$ cat config.mk
export PLATFORM = ihp-sg13g2
export DESIGN_NAME = cpu_sram_arb
export DESIGN_NICKNAME = d
export VERILOG_FILES = /design/src/rtl/cpu_sram_pkg.sv /design/src/rtl/cpu_sram_arb_rr_arb2.sv /design/src/rtl/cpu_sram_arb.sv
export SDC_FILE = /design/constraint.sdc
export NUM_CORES = 1
export LEC_CHECK = 0
export BUFFER_PORTS_ARGS = -buffer_cell sg13g2_buf_2
export CAP_MARGIN = 15
export CORE_AREA = 17 17 132 135
export CTS_CLUSTER_DIAMETER = 50
export DETAILED_ROUTE_END_ITERATION = 6
export DIE_AREA = 0 0 149 152
export HOLD_SLACK_MARGIN = 0.06
export PLACE_DENSITY = 0.74
export SLEW_MARGIN = 20
export SYNTH_ARGS = -nofsm -noshare
export SYNTH_HDL_FRONTEND = slang
export SYNTH_SLANG_ARGS = --single-unit
export TNS_END_PERCENT = 100
$ cat constraint.sdc
create_clock -name clk -period 1.3 [get_ports clk]
set_input_delay 0.13 -clock clk [delete_from_list [all_inputs] [get_ports clk]]
set_output_delay 0.13 -clock clk [all_outputs]
set_load 0.1 [all_outputs]
$ cat src/rtl/cpu_sram_pkg.sv
// Shared constants and types for the code-SRAM arbiter slice.
// The 1024 x 32 code SRAM is split into two 512-word banks by word address bit 9 (byte addr[11]).
package cpu_sram_pkg;

  localparam int         SRAM_AW       = 10;
  localparam int         SRAM_DEPTH    = 1024;
  localparam logic [3:0] SRAM_WEN_IDLE = 4'hF;

  // Requester indices into the request/grant vectors
  localparam int PORT_IF = 0;  // instruction fetch, read-only
  localparam int PORT_D  = 1;  // loader/debug data bus

  // Power-up sequencing states (only used when the init sweep is built in)
  typedef enum logic [0:0] {
    INIT = 1'b0,
    RUN  = 1'b1
  } arb_state_t;

endpackage

$ cat src/rtl/cpu_sram_arb_rr_arb2.sv
// Two-way round-robin arbiter: combinational same-cycle grant.
// rr_last remembers the most recent winner; on a tie the other port wins.
module rr_arb2
  import cpu_sram_pkg::*;
(
  input  logic       clk,
  input  logic       rst_n,
  input  logic       en,
  input  logic [1:0] req,
  output logic [1:0] gnt
);

  logic rr_last;

  // Grant the sole requester, or the port that did not win last time on a tie
  always_comb begin
    gnt = 2'b00;
    if (en) begin
      case (req)
        2'b01:   gnt = 2'b01;
        2'b10:   gnt = 2'b10;
        2'b11:   gnt = rr_last ? 2'b01 : 2'b10;
        default: gnt = 2'b00;
      endcase
    end
  end

  // Track the last winner; reset to the data port so fetch wins the first tie
  always_ff @(posedge clk or negedge rst_n) begin
    if (!rst_n) begin
      rr_last <= 1'b1;
    end else if (|gnt) begin
      rr_last <= gnt[PORT_D];
    end
  end

endmodule

$ cat src/rtl/cpu_sram_arb.sv
// Arbiter/sequencer sharing the single-port code SRAM between instruction
// fetch (port 0, read-only) and the loader/debug bus (port 1, read/write).
// Optional build macro CPU_SRAM_ARB_INIT_EN adds a power-up sweep that fills
// every word with INIT_VAL before any requester is granted.
module cpu_sram_arb
  import cpu_sram_pkg::*;
#(
  parameter int            AW       = SRAM_AW,
  parameter int            DW       = 32,
  parameter logic [DW-1:0] INIT_VAL = '0
) (
  input  logic          clk,
  input  logic          rst_n,
  input  logic          p0_req,
  input  logic [AW-1:0] p0_addr,
  output logic          p0_gnt,
  output logic          p0_rvalid,
  output logic [DW-1:0] p0_rdata,
  input  logic          p1_req,
  input  logic          p1_we,
  input  logic [3:0]    p1_be,
  input  logic [AW-1:0] p1_addr,
  input  logic [DW-1:0] p1_wdata,
  output logic          p1_gnt,
  output logic          p1_rvalid,
  output logic [DW-1:0] p1_rdata,
  output logic          sram_cen,
  output logic [3:0]    sram_wen,
  output logic [AW-1:0] sram_addr,
  output logic [DW-1:0] sram_din,
  input  logic [DW-1:0] sram_dout,
  output logic          init_done
);

  logic [1:0]    req;
  logic [1:0]    gnt;
  logic [1:0]    rd_grant;
  logic [1:0]    rd_owner;
  logic          wr_access;
  logic          init_busy;
  logic [AW-1:0] init_addr;
  logic [AW-1:0] gnt_addr;
  logic [AW-1:0] addr_q;
  logic [DW-1:0] din_q;

  assign req = {p1_req, p0_req};

  rr_arb2 u_rr_arb2 (
    .clk   (clk),
    .rst_n (rst_n),
    .en    (init_done),
    .req   (req),
    .gnt   (gnt)
  );

  assign p0_gnt = gnt[PORT_IF];
  assign p1_gnt = gnt[PORT_D];

  // A granted write with no byte enables is accepted but never touches the SRAM
  assign rd_grant  = {gnt[PORT_D] & ~p1_we, gnt[PORT_IF]};
  assign wr_access = gnt[PORT_D] & p1_we & (|p1_be);
  assign gnt_addr  = gnt[PORT_D] ? p1_addr : p0_addr;

`ifdef CPU_SRAM_ARB_INIT_EN
  arb_state_t    state;
  logic [AW-1:0] init_cnt;

  // Sweep every word once after reset, then hand the SRAM to the requesters
  always_ff @(posedge clk or negedge rst_n) begin
    if (!rst_n) begin
      state    <= INIT;
      init_cnt <= '0;
    end else if (state == INIT) begin
      init_cnt <= init_cnt + 1'b1;
      if (init_cnt == AW'(SRAM_DEPTH - 1)) begin
        state <= RUN;
      end
    end
  end

  assign init_busy = (state == INIT);
  assign init_addr = init_cnt;
  assign init_done = (state == RUN);
`else
  assign init_busy = 1'b0;
  assign init_addr = '0;
  assign init_done = 1'b1;
`endif

  // SRAM command: init sweep, granted read, granted write, else idle with addr/din held
  always_comb begin
    sram_cen  = 1'b1;
    sram_wen  = SRAM_WEN_IDLE;
    sram_addr = addr_q;
    sram_din  = din_q;
    if (init_busy) begin
      sram_cen  = 1'b0;
      sram_wen  = 4'h0;
      sram_addr = init_addr;
      sram_din  = INIT_VAL;
    end else if (|rd_grant) begin
      sram_cen  = 1'b0;
      sram_addr = gnt_addr;
    end else if (wr_access) begin
      sram_cen  = 1'b0;
      sram_wen  = ~p1_be;
      sram_addr = p1_addr;
      sram_din  = p1_wdata;
    end
  end

  // Hold the last driven address/data and remember which port owns next cycle's read data
  always_ff @(posedge clk or negedge rst_n) begin
    if (!rst_n) begin
      addr_q   <= '0;
      din_q    <= '0;
      rd_owner <= 2'b00;
    end else begin
      addr_q   <= sram_addr;
      din_q    <= sram_din;
      rd_owner <= rd_grant;
    end
  end

  // Read data is steered only to the port that issued the read; the other sees zero
  assign p0_rvalid = rd_owner[PORT_IF];
  assign p1_rvalid = rd_owner[PORT_D];
  assign p0_rdata  = rd_owner[PORT_IF] ? sram_dout : '0;
  assign p1_rdata  = rd_owner[PORT_D]  ? sram_dout : '0;

endmodule

==> flow_results.org, run 1 <==
** Detailed routing
- Total detailed-routing wirelength :: roughly 14 mm
- Using the TritonRoute via totals, the vias-per-cell ratio works out to between 5 and 6.
- Dividing the detail-routed wire length by the instance count gives between 30 and 40 um.
- The detailed router finished its first iteration with 90 violations.
- Vias :: about 2200
- Total iterations of the first detailed-routing run :: 4
- The detail route stage leaves a number of antenna-violating nets equal to 0.
- After detailed routing, the number of remaining DRC violations is 0.

** Clock tree
- Clock transition at the register clock pins on the worst setup and hold paths after CTS :: about 0.050 ns
- Worst-skew pair later-pin latency :: between 0.2 and 0.25 ns
- Root buffer cell :: sg13g2_buf_4
- The tree built by TritonCTS fans out to between 40 and 50 sinks.
- In this run the deepest clock path goes through 2 buffers.
- Clock buffers created by TritonCTS :: 9
- TritonCTS clock tree :: done
- Max H-tree Level :: 3

** Die
- Die Height :: roughly 150 um
- Boundary pin count :: about 210
- Tap cell count :: 0
- Horiz. Die Dim :: between 100 and 150 um
- Core footprint :: ~13000 um2
- Initial Util :: 0.309
- Number of standard-cell rows in the floorplan :: 30
- Die outline area :: 22600 um2

** Run status
- The flow ran to the end, but the final reports show violations.
- Violated checks :: setup timing

** STA
- Relative slew slack :: 0.902
- For the pin with the worst max-slew slack, the measured transition is around 0.25 ns.
- Dividing the final minimum period by the clock period gives 1.04.
- Setup violations remaining at the end of the flow were counted as between 40 and 50.
- Timing would allow up to 0.737 GHz.
- Setup repair after global routing could not meet its margin everywhere.
- The number of hold violations in the final report was 0.
- Final worst clock skew :: just over 0.006 ns
- Final number of max-transition violations :: 0
- The routed design could run at a clock period as short as ~1.4 ns.
- Smallest setup slack after layout :: -0.0563 ns
- Pins over their fanout limit :: 0

** Final layout
- From synthesis to final layout, the design area changed by 109%.
- The number of antenna diodes in the final layout is 0.
- Area used by multi-input combinational logic :: about 1800 um2
- The layout has about 570 filler cells.
- Area of all sequential standard cells :: between 2000 and 2500 um2
- Fraction of layout instances using a drive strength above 1 :: 0.623
- Excluding fillers, the count of instances in the completed layout stands at approximately 450.
- At the end of the flow, the number of nets in the layout was between 500 and 600.

** Setup path
- Top cell family by delay on the critical path :: buffers and inverters
- For the worst setup path, the data required time is approximately 1.2 ns.
- Crit Path Max Fanout :: 7
- The critical path is of the flop to output port type.
- Element type at the critical path end :: output port
- CP Data Arrival Time :: roughly 1.2 ns
- Most common cell type on the critical path :: sg13g2_buf_16
- The signal on the critical path passes through nand2b_1, and4_1, buf_2, buf_16, buf_16, mux2_2, buf_16.
- The slowest stage of the critical path is the sg13g2_mux2_2 cell.
- In this design, the stage delay of the slowest critical-path cell is 0.20 ns.
- Buffer and inverter count on the worst path :: 4
- Type of origin of the critical path :: flop

** Global routing
- The total overflow left after global routing is 0.
- Number of global-route vias before repair :: approximately 2400
- Metal2 is the most crowded layer.
- For this run, global-route usage on Metal3 was measured as 0.138.
- Entering global routing, the biggest net connects 9 pins.
- In the global route stage, Metal2 resource usage came out at 0.184.
- Total Routing Usage GR :: 0.0795
- The number of antenna violations at the first check in global routing was 0.
- Global-route track usage on Metal4 :: 0
- The first global-routing pass estimated between 15 and 20 mm of wire.

** Synthesis
- The synthesized design contains 45 register bits.
- Top post-synthesis cells by area :: sg13g2_dfrbpq_1, sg13g2_mux2_1, sg13g2_and2_1
- Synth cell count leaders :: sg13g2_and2_1, sg13g2_mux2_1, sg13g2_dfrbpq_1
- For this run, the number of Yosys warnings is 1.
- sg13g2_dfrbpq_1 takes more of the synthesized area than any other cell.
- Synthesized net count :: between 200 and 300
- Average footprint of a synthesized cell :: approximately 21 um2
- Of the post-synthesis cell area, the dominant cell type holds 0.549.
- Gate Count Post-Synth :: approximately 190
- In the synthesized netlist the dominant register cell turns out to be sg13g2_dfrbpq_1.
- Share of synthesized area occupied by flip-flops and latches :: 0.549
- Combined area of all synthesized cells :: around 4000 um2
- Synth unique cells :: 16
- By instance count, the leading cell after synthesis is sg13g2_and2_1.

** Place
- After detailed placement, the design holds a cell count of about 410.
- Worst-case setup slack after placement :: -0.0604 ns
- The congestion estimate from routability-driven global placement came to ~0.55.
- Detailed placer's ending HPWL :: ~12 mm
- Input and output buffers added on the ports amount to 207.

** Pwr
- IR analysis of the VDD net gives a maximum drop of around 8.9 mV.
- In this run the static leakage power is 0.411 uW.
- Dividing total power by cell area gives a power density of roughly 740 nW/um2.

** Job
- Max Cap Violations :: 0

** Min path
- Path type of the worst min-delay path :: primary input to flop
-- worst register-to-register path: cells and delay by family, from the launching register on --
kind                   cells  stage delay (ns)
AND/OR/NAND/NOR            3             0.40
buffers and inverters      3             0.28
flip-flops                 1             0.19
multiplexers               1             0.17
-- cell usage in the layout, fill, tap and decap left out --
master                synthesis  final
sg13g2_a21oi_2                0      1
sg13g2_and2_1                66     64
sg13g2_and2_2                 0      2
sg13g2_and4_1                 1      1
sg13g2_buf_1                 10     34
sg13g2_buf_16                 0     49
sg13g2_buf_2                  3    146
sg13g2_buf_4                  2     26
sg13g2_buf_8                  0      7
sg13g2_dfrbpq_1              45     44
sg13g2_dfrbpq_2               0      1
sg13g2_dlygate4sd3_1          0      2
sg13g2_inv_1                  3      6
sg13g2_mux2_1                52     10
sg13g2_mux2_2                 0     42
sg13g2_nand2_2                0      4
sg13g2_nand2b_1               1      1
sg13g2_nor2b_1                2      2
sg13g2_o21ai_1                1      1
sg13g2_or3_1                  1      1
sg13g2_or4_1                  1      1
sg13g2_tiehi                  1      1
-- what timing repair did --
action	CTS	global route
setup buffers	9	11
setup endpoints to repair	42	62
hold endpoints to repair	1	1
hold buffers	1	1
pin swaps	2	3
gates resized for setup	25	33
-- logic make-up after synthesis --
kind of cell,count (synthesis),share of synthesized area
and+or+nand+nor,76,0.174
DFF,45,0.549
muxes,52,0.235
other,1,0.00181
AOI/OAI and AO/OA,2,0.00452
buffers and inverters,18,0.0362
-- final cells by class --
cell class,instances,area share
flip-flops and latches,45,0.263
inverters,3,0.00195
clock buffers,9,0.0156
tie cells,1,0.000867
repair buffers,255,0.506
clock inverters,3,0.00195
multi-input cells,130,0.210
-- final timing paths --
| kind | slack [ns] | startpoint | end | cells after the start |
|---|---|---|---|---|
| max | -0.06 | u_rr_arb2.rr_last | sram_din[31] | 7 |
| min reg2reg | 0.37 | addr_q[2] | addr_q[2] | 1 |
| min in group asynchronous | 0.16 | rst_n | din_q[26] | 1 |
| max reg2reg | 0.16 | u_rr_arb2.rr_last | addr_q[5] | 7 |
| max in group asynchronous | 0.74 | rst_n | addr_q[6] | 3 |
| min | 0.13 | p1_wdata[20] | din_q[20] | 2 |
-- stage by stage --
stage                     hold slack (ns)  TNS [ns]  power (uW)  utilization  area (um2)
after CTS                          0.0610     -2.09        6140        0.621        8070
after detailed placement            0.270    -0.539        5500        0.588        7650
after floorplan                     0.183    -0.530        3990            -        4090
after global routing                0.103     -5.46        6350        0.644        8370
after global placement              0.266   -0.0883        5470        0.588        7650
final                               0.132     -1.95        6160        0.644        8370
-- power breakdown --
part / switching [uW] / internal, uW
registers: 55.2 / 2200
clock network: 313 / 261
logic: 1830 / 1510
total: 2200 / 3970
-- state kept, by name (all words and copies together), names as in the netlist --
signal and count:
addr_q 10, din_q 32, rd_owner 2, u_rr_arb2.rr_last 1
-- per-layer routing --
metal | vias up | wire, um | share of wire
Metal1 | 1174 | - | -
Metal2 | 1033 | 6620 | 0.48
Metal3 | 26 | 7130 | 0.51
Metal4 | 0 | 121 | 0.0087
Metal5 | - | 0 | 0
Power figures use the tool's default switching activity.
==> inputs of run 2 (changes only) <==
==> constraint.sdc (replaced) <==
create_clock -name clk -period 1.3 [get_ports clk]
set_input_delay 0.195 -clock clk [delete_from_list [all_inputs] [get_ports clk]]
set_output_delay 0.195 -clock clk [all_outputs]
set_load 0.1 [all_outputs]
==> run 2 against run 1 <==
  * The run still ends with setup timing unresolved
  * Combinational power hardly changed
  * Via count down 1.6%
  * Sequential share of layout area down 0.069 points
  * Critical path type unchanged
==> flow_results.org, run 2 (synthesis results as in run 1) <==
** Die
- Horiz. Die Dim :: 149 um (unchanged)
- The area of the die was 22600 um2 (unchanged).
- Boundary pin count :: 209 (unchanged)
- The die extent in y is 152 um (unchanged).
- The placeable core region was 13000 um2 (unchanged).
- The placement row count was 30 (unchanged).
- Tap cell count :: 0 (unchanged)
- Initial Util :: 0.309 (unchanged)

** Run status
- Outcome: finished with violations (unchanged).
- Violated checks :: setup timing (unchanged)

** Clock tree
- The later-pin clock latency in the skew report came to 0.22 ns (was 0.24 ns).
- Number of clock sinks :: 45 (unchanged)
- Count of hold buffers inserted by post-cts repair :: 0 (was 1)
- The clock slew at the register clock pins of the worst setup and hold paths is 0.04 ns (was 0.05 ns).
- TritonCTS clock tree :: done (unchanged)
- Root buffer cell :: sg13g2_buf_4 (unchanged)
- Longest Clk Path Bufs :: 2 (unchanged)
- Max H-tree Level :: 3 (unchanged)
- The number of CTS-inserted buffers came to 9 (unchanged).

** STA
- The number of max-fanout violations in the final report came to 0 (unchanged).
- Smallest setup slack after layout :: -0.114 ns (was -0.0563 ns)
- Final worst clock skew :: 0.00289 ns (was 0.00604 ns)
- Final number of max-transition violations :: 0 (unchanged)
- Clock period minus worst slack :: 1.41 ns (was 1.36 ns)
- Final worst path period share :: 1.09 (was 1.04)
- Transition at the pin with the smallest max-transition slack :: 0.256 ns (was 0.247 ns)
- Relative slew slack :: 0.898 (was 0.902)
- Finish-stage setup viols :: 43 (was 41)
- The worst hold margin came to 0.150 ns (was 0.132 ns).
- Hold Violations, Final :: 0 (unchanged)
- Setup repair after global routing missed its margin :: true (unchanged)
- The achievable frequency was 0.707 GHz (was 0.737 GHz).

** Global routing
- The overall fraction of global-route tracks in use was 0.0774 (was 0.0795).
- Pin count of the biggest net entering global routing :: 9 (unchanged)
- The number of global-route vias before repair is 2385 (was 2420).
- Antenna violations before repair :: 0 (unchanged)
- First-pass GRT wire length :: 19.2 mm (was 19.5 mm)
- Total gr overflow :: 0 (unchanged)

** Final layout
- The synthesis-to-layout area growth was 109% (about the same).
- Final net count :: 545 (was 538)
- Number of antenna repair diodes :: 0 (unchanged)
- The total non-filler cell area in the finished layout was 8400 um2 (was 8370 um2).
- Most frequent cells in the layout: sg13g2_buf_2, sg13g2_buf_16, sg13g2_dfrbpq_1 (was sg13g2_buf_2, sg13g2_and2_1, sg13g2_buf_16).
- Fraction of layout instances using a drive strength above 1 :: 0.700 (was 0.623)
- The area of all sequential standard cells is 2210 um2 (about the same).
- Leading cell type in the layout, fill and taps excluded :: sg13g2_buf_2 (unchanged)
- The number of flip-flops in the largest register came to 32 (unchanged).
- Top Registers: din_q x32, addr_q x10, rd_owner x2 (unchanged).
- Final-layout fill cell count :: 587 (was 572)
- The multi-input combinational cell area is 1820 um2 (was 1760 um2).
- The post-layout utilization of the core was 0.646 (was 0.644).
- The register ranked first by flip-flop count is din_q (unchanged).

** Detailed routing
- Post-DRT Antenna Nets :: 0 (unchanged)
- Vias :: 2198 (was 2233)
- The number of violations reported at the end of detailed-routing iteration 0 was 95 (was 90).
- The sum of Metal4 wire segment lengths after detailed routing came to 230 um (was 121 um).
- Wire length per cell after detailed routing :: 30.0 um (was 31.1 um)
- The top layer used by detailed routing was Metal4 (unchanged).
- The total wire length came to 13.6 mm (was 13.9 mm).
- Detailed-routing wirelength on Metal2 :: 7.12 mm (was 6.62 mm)
- Metal3 Wirelength :: 6.25 mm (was 7.13 mm)
- The via density per instance is 4.85 (was 5.01).
- Total iterations of the first detailed-routing run :: 4 (unchanged)
- The detailed-route DRC error count is 0 (unchanged).

** Setup path
- The kind of start point of the critical path was a flop (unchanged).
- The capturing point of the worst reg2reg path is addr_q[7] (was addr_q[5]).
- Worst reg-to-reg setup slack :: 0.15 ns (was 0.16 ns)
- Number of cell instances on the worst register-to-register path :: 7 (unchanged)
- Reg-to-reg startpoint :: u_rr_arb2.rr_last (unchanged)
- The kind of end point of the critical path was an output port (unchanged).
- Class of the most critical setup path :: flop to output port (unchanged)
- CP Data Arrival Time :: 1.22 ns (was 1.23 ns)
- The peak fanout along the critical path is 5 (was 7).
- The endpoint required time on the critical path came to 1.11 ns (was 1.17 ns).

** Pwr
- The standby leakage power came to 0.407 uW (was 0.411 uW).
- The relative contribution of sequential cells to total power is 0.366 (was 0.365).
- Part of the power in the clock network :: 0.090 (was 0.093)
- The net switching component of the power is 2190 uW (was 2200 uW).
- The switching power as a share of total power was 0.356 (about the same).
- Power share of the combinational group :: 0.544 (was 0.541)
- The power per cell area came to 734 nW/um2 (was 736 nW/um2).
- The maximum vdd ir drop is 7.47 mV (was 8.95 mV).
- The internal power contribution was 3970 uW (about the same).
- Pwr Total :: 6160 uW (about the same)

** Min path
- Worst min-delay path startpoint :: p1_req (was p1_wdata[20])
- Count of cells along the worst hold path :: 2 (unchanged)
- The end point of the worst hold path is u_rr_arb2.rr_last (was din_q[20]).
- The path category of the worst min-delay check was primary input to flop (unchanged).

** Place
- The placed cell area is 7780 um2 (was 7650 um2).
- Detailed placer's ending HPWL :: 11.8 mm (about the same)
- The routability congestion estimate is 0.581 (was 0.551).
- The number of buffers inserted by port buffering was 207 (unchanged).

** Job
- Max Cap Violations :: 0 (unchanged)
[run 2: cell types whose count changed in the layout (fill, tap and decap cells not counted), sizes merged]
cell         delta
dlygate4sd3     -2
buf             +9
[run 2: per-stage QoR]
stage	setup TNS, ns	std cells	setup WS (ns)
after floorplan	-1.07	194	-0.0395
after global placement	-2.76	420	-0.0980
after detailed placement	-3.36	420	-0.139
after CTS	-5.64	443	-0.154
after global routing	-7.76	453	-0.216
final	-3.46	453	-0.114
[run 2: power groups by stage]
stage | registers, uW | logic (uW) | clock network (uW)
after global routing | 2270 | 3430 | 633
final | 2260 | 3350 | 556
after detailed placement | 2270 | 3250 | 0
after global placement | 2270 | 3220 | 0
after floorplan | 2260 | 1740 | 0
after CTS | 2260 | 3300 | 572
[run 2: metal layers]
metal / vias up / global-route usage
Metal4: 0 / 0
Metal2: 968 / 0.187
Metal3: 37 / 0.128
Metal1: 1193 / -
Metal5: - / 0
[run 2: layout make-up]
class / count / area share
timing repair buffer: 262 / 0.499
sequential: 45 / 0.263
multi-input combinational: 130 / 0.217
clock buffer: 9 / 0.0155
inverter: 3 / 0.00345
clock inverter: 3 / 0.00194
tie: 1 / 0.000864
[run 2: worst max-delay path: stages (launching register included)]
cell and delay (ns):
sg13g2_dfrbpq_2 0.19, sg13g2_nand2b_1 0.09, sg13g2_and4_1 0.11, sg13g2_or3_2 0.22, sg13g2_buf_8 0.11, sg13g2_mux2_2 0.17, sg13g2_buf_16 0.10
[run 2: worst max path at each step]
stage	start	to	slack, ns	cells after the start
final	u_rr_arb2.rr_last	sram_addr[7]	-0.11	6
after global routing	u_rr_arb2.rr_last	sram_addr[7]	-0.22	6
after CTS	u_rr_arb2.rr_last	sram_addr[0]	-0.15	6
after detailed placement	p1_be[1]	sram_din[27]	-0.14	7
after global placement	p1_be[1]	sram_din[26]	-0.1	7
after floorplan	rd_owner[0]	p0_rdata[10]	-0.04	3
[run 2: timing repair]
| item | 4_1_cts | 5_1_grt |
|---|---|---|
| setup buffers | 11 | 13 |
| gates resized for setup | 27 | 18 |
| endpoints found under the setup margin | 49 | 54 |
| gates cloned | 0 | 0 |
| pin swaps | 7 | 3 |
| endpoints found under the hold margin | 0 | 0 |
==> inputs of run 3 (changes only) <==
CELL_PAD_IN_SITES_DETAIL_PLACEMENT = 1   (was not set)
CELL_PAD_IN_SITES_GLOBAL_PLACEMENT = 2   (was not set)
CORE_AREA = 17 17 151 154   (was 17 17 132 135)
DIE_AREA = 0 0 168 171   (was 0 0 149 152)
PLACE_DENSITY = 0.89   (was 0.74)
==> run 3 against run 2 <==
  * The run still ends with setup timing unresolved
  * Worst hold slack lost 0.014 ns
  * Final cell count did not move
  * Die area grew 27%
  * Sequential power about the same
  * Critical path type unchanged
  * Highest routed layer unchanged
==> flow_results.org, run 3 (synthesis results as in run 1) <==
** Run status
- Outcome: finished with violations (unchanged).
- Violated checks: setup timing (unchanged).

** Final layout
- Most frequent cells in the layout :: sg13g2_buf_2, sg13g2_buf_16, sg13g2_dfrbpq_1 (unchanged)
- The layout filler cell count came to 1131 (was 587).
- Final net count :: 545 (unchanged)
- The synthesis-to-layout area growth was 111% (was 109%).
- Area of all sequential standard cells :: 2210 um2 (about the same)
- Area used by multi-input combinational logic :: 1820 um2 (unchanged)
- The total inserted antenna cells is 0 (unchanged).
- Leading cell type in the layout, fill and taps excluded :: sg13g2_buf_2 (unchanged)
- Flip-flop count of the largest register after layout :: 32 (unchanged)
- Post-route standard cell area excluding fillers :: 8470 um2 (was 8400 um2)
- Top Registers: din_q x32, addr_q x10, rd_owner x2 (unchanged).
- The proportion of layout cells with a drive suffix above 1 came to 0.711 (was 0.700).
- The register ranked first by flip-flop count was din_q (unchanged).

** Clock tree
- Root buffer cell :: sg13g2_buf_4 (unchanged)
- The number of CTS-inserted buffers is 9 (unchanged).
- The CTS H-tree depth was 3 (unchanged).
- TritonCTS clock tree :: done (unchanged)
- Longest Clk Path Bufs :: 2 (unchanged)
- The clock slew at the register clock pins of the worst setup and hold paths is 0.05 ns (was 0.04 ns).
- The clock net sink count is 45 (unchanged).
- Worst-skew pair later-pin latency :: 0.23 ns (was 0.22 ns)

** Detailed routing
- The total wire length was 14.8 mm (was 13.6 mm).
- The detailed-route DRC error count was 0 (unchanged).
- Post-DRT Antenna Nets :: 0 (unchanged)
- Total iterations of the first detailed-routing run :: 4 (unchanged)
- Wire length per cell after detailed routing :: 32.7 um (was 30.0 um)
- Vias :: 2277 (was 2198)
- The number of violations reported at the end of detailed-routing iteration 0 came to 79 (was 95).
- The via density per instance came to 5.03 (was 4.85).

** Die
- Die outline area :: 28700 um2 (was 22600 um2)
- Tap cell count :: 0 (unchanged)
- The placement row count came to 35 (was 30).
- Initial Util :: 0.227 (was 0.309)
- Horiz. Die Dim :: 168 um (was 149 um)
- The placeable core region was 17700 um2 (was 13000 um2).
- Die Height :: 171 um (was 152 um)
- Boundary pin count :: 209 (unchanged)

** Global routing
- The number of antenna violations at the first check in global routing was 0 (unchanged).
- Number of global-route vias before repair :: 2504 (was 2385)
- Total gr overflow :: 0 (unchanged)
- The overall fraction of global-route tracks in use is 0.0671 (was 0.0774).
- Pin count of the biggest net entering global routing :: 9 (unchanged)
- First-pass GRT wire length :: 20.6 mm (was 19.2 mm)

** Setup path
- Highest cell delay on the worst timing path :: 0.23 ns (was 0.22 ns)
- The cell with the biggest individual delay on the critical path was sg13g2_or3_2 (unchanged).
- The worst endpoint data arrival time came to 1.25 ns (was 1.22 ns).
- Number of cell instances on the worst register-to-register path :: 7 (unchanged)
- Cell count along the critical path :: 6 (unchanged)
- The kind of cell adding the most delay to the critical path is simple AND/OR/NAND/NOR gates (unchanged).
- Crit-path cells: nand2b_1, and4_1, or3_2, buf_8, mux2_2, buf_16 (unchanged).
- The endpoint required time on the critical path came to 1.11 ns (about the same).
- The critical setup path kind is flop to output port (unchanged).
- Crit Path Max Fanout :: 4 (was 5)
- Buffer and inverter count on the worst path :: 2 (unchanged)
- Element type at the critical path end :: output port (unchanged)
- The kind of start point of the critical path is a flop (unchanged).

** STA
- The transition time at the pin with the least slew margin is 0.226 ns (was 0.256 ns).
- Fmax :: 0.691 GHz (was 0.707 GHz)
- The worst hold margin is 0.137 ns (was 0.150 ns).
- The max-slew violation total from the final report is 0 (unchanged).
- The number of max-fanout violations in the final report was 0 (unchanged).
- The total negative slack was -4.72 ns (was -3.46 ns).
- The number of setup violations in the final report is 43 (unchanged).
- Setup repair after global routing missed its margin: true (unchanged).
- The post-route minimum period was 1.45 ns (was 1.41 ns).
- The normalized max-slew margin was 0.910 (was 0.898).
- The number of hold violations in the final report was 0 (unchanged).
- Final worst path period share :: 1.11 (was 1.09)
- Final worst clock skew :: 0.00671 ns (was 0.00289 ns)
- Smallest setup slack after layout :: -0.146 ns (was -0.114 ns)

** Pwr
- Fraction of power consumed by sequential logic :: 0.363 (was 0.366)
- The power per cell area was 733 nW/um2 (was 734 nW/um2).
- Pwr Total :: 6210 uW (was 6160 uW)
- Internal power :: 3980 uW (was 3970 uW)
- Leakage :: 0.645 uW (was 0.407 uW)
- Switching Share :: 0.358 (was 0.356)
- Power share of the combinational group :: 0.544 (about the same)
- The net switching component of the power came to 2220 uW (was 2190 uW).
- The clock power share was 0.094 (was 0.090).
- Peak supply drop :: 9.36 mV (was 7.47 mV)

** Place
- The number of buffers inserted by port buffering was 207 (unchanged).
- Detailed placer's ending HPWL :: 12.7 mm (was 11.8 mm)
- The worst-case setup slack after placement was -0.185 ns (was -0.139 ns).
- The placed cell area came to 7830 um2 (was 7780 um2).
- The routability congestion estimate is 0.576 (was 0.581).

** Min path
- Path type of the worst min-delay path :: primary input to flop (unchanged)
- The count of cells along the worst hold path was 2 (unchanged).

** Job
- The total of max-cap violations is 0 (unchanged).
## run 3: cell types whose count changed in the layout (fill, tap and decap cells not counted)
cell             delta
sg13g2_buf_2        +1
sg13g2_inv_2        +1
sg13g2_dfrbpq_2     -1
sg13g2_buf_16       +1
sg13g2_buf_1        -6
sg13g2_buf_8        +1
sg13g2_buf_4        +3
sg13g2_inv_8        -1
sg13g2_dfrbpq_1     +1
## run 3: repair_timing
item	CTS	global route
hold endpoints to repair	0	0
pin swaps	2	5
setup buffers	1	16
hold buffers	0	0
resized for setup	26	27
setup endpoints to repair	56	79
## run 3: area by class of cell
cell class | count | area share
repair buffers | 262 | 0.504
multi-input cells | 130 | 0.215
clock buffers | 9 | 0.0154
clock inverters | 3 | 0.00193
flip-flops and latches | 45 | 0.261
tie cells | 1 | 0.000857
inverters | 3 | 0.00214
## run 3: routing by layer
metal   wire length, um  global-route usage  vias up
Metal3             6360               0.106       18
Metal4              153                   0        0
Metal1                -                   -     1190
Metal5                0                   0        -
Metal2             8280               0.170     1069
## run 3: worst paths after layout
path / slack [ns] / from / to
setup / recovery: -0.15 / u_rr_arb2.rr_last / sram_addr[1]
hold / removal: 0.14 / p1_req / u_rr_arb2.rr_last
setup reg to reg: 0.13 / u_rr_arb2.rr_last / addr_q[1]
hold reg to reg: 0.37 / din_q[5] / din_q[5]
max in group asynchronous: 0.76 / rst_n / din_q[30]
min in group asynchronous: 0.21 / rst_n / addr_q[0]
## run 3: metrics by stage
step | instances | util
4_1_cts | 437 | 0.459
6_report | 453 | 0.480
5_1_grt | 453 | 0.480
3_3_place_gp | 424 | 0.443
3_5_place_dp | 424 | 0.443
2_1_floorplan | 194 | -
## run 3: power by group through the flow
stage	clock network [uW]	logic (uW)	registers, uW
after floorplan	0	1740	2260
after global placement	0	3240	2270
after detailed placement	0	3280	2270
after CTS	597	3320	2250
after global routing	654	3460	2270
final	582	3370	2250
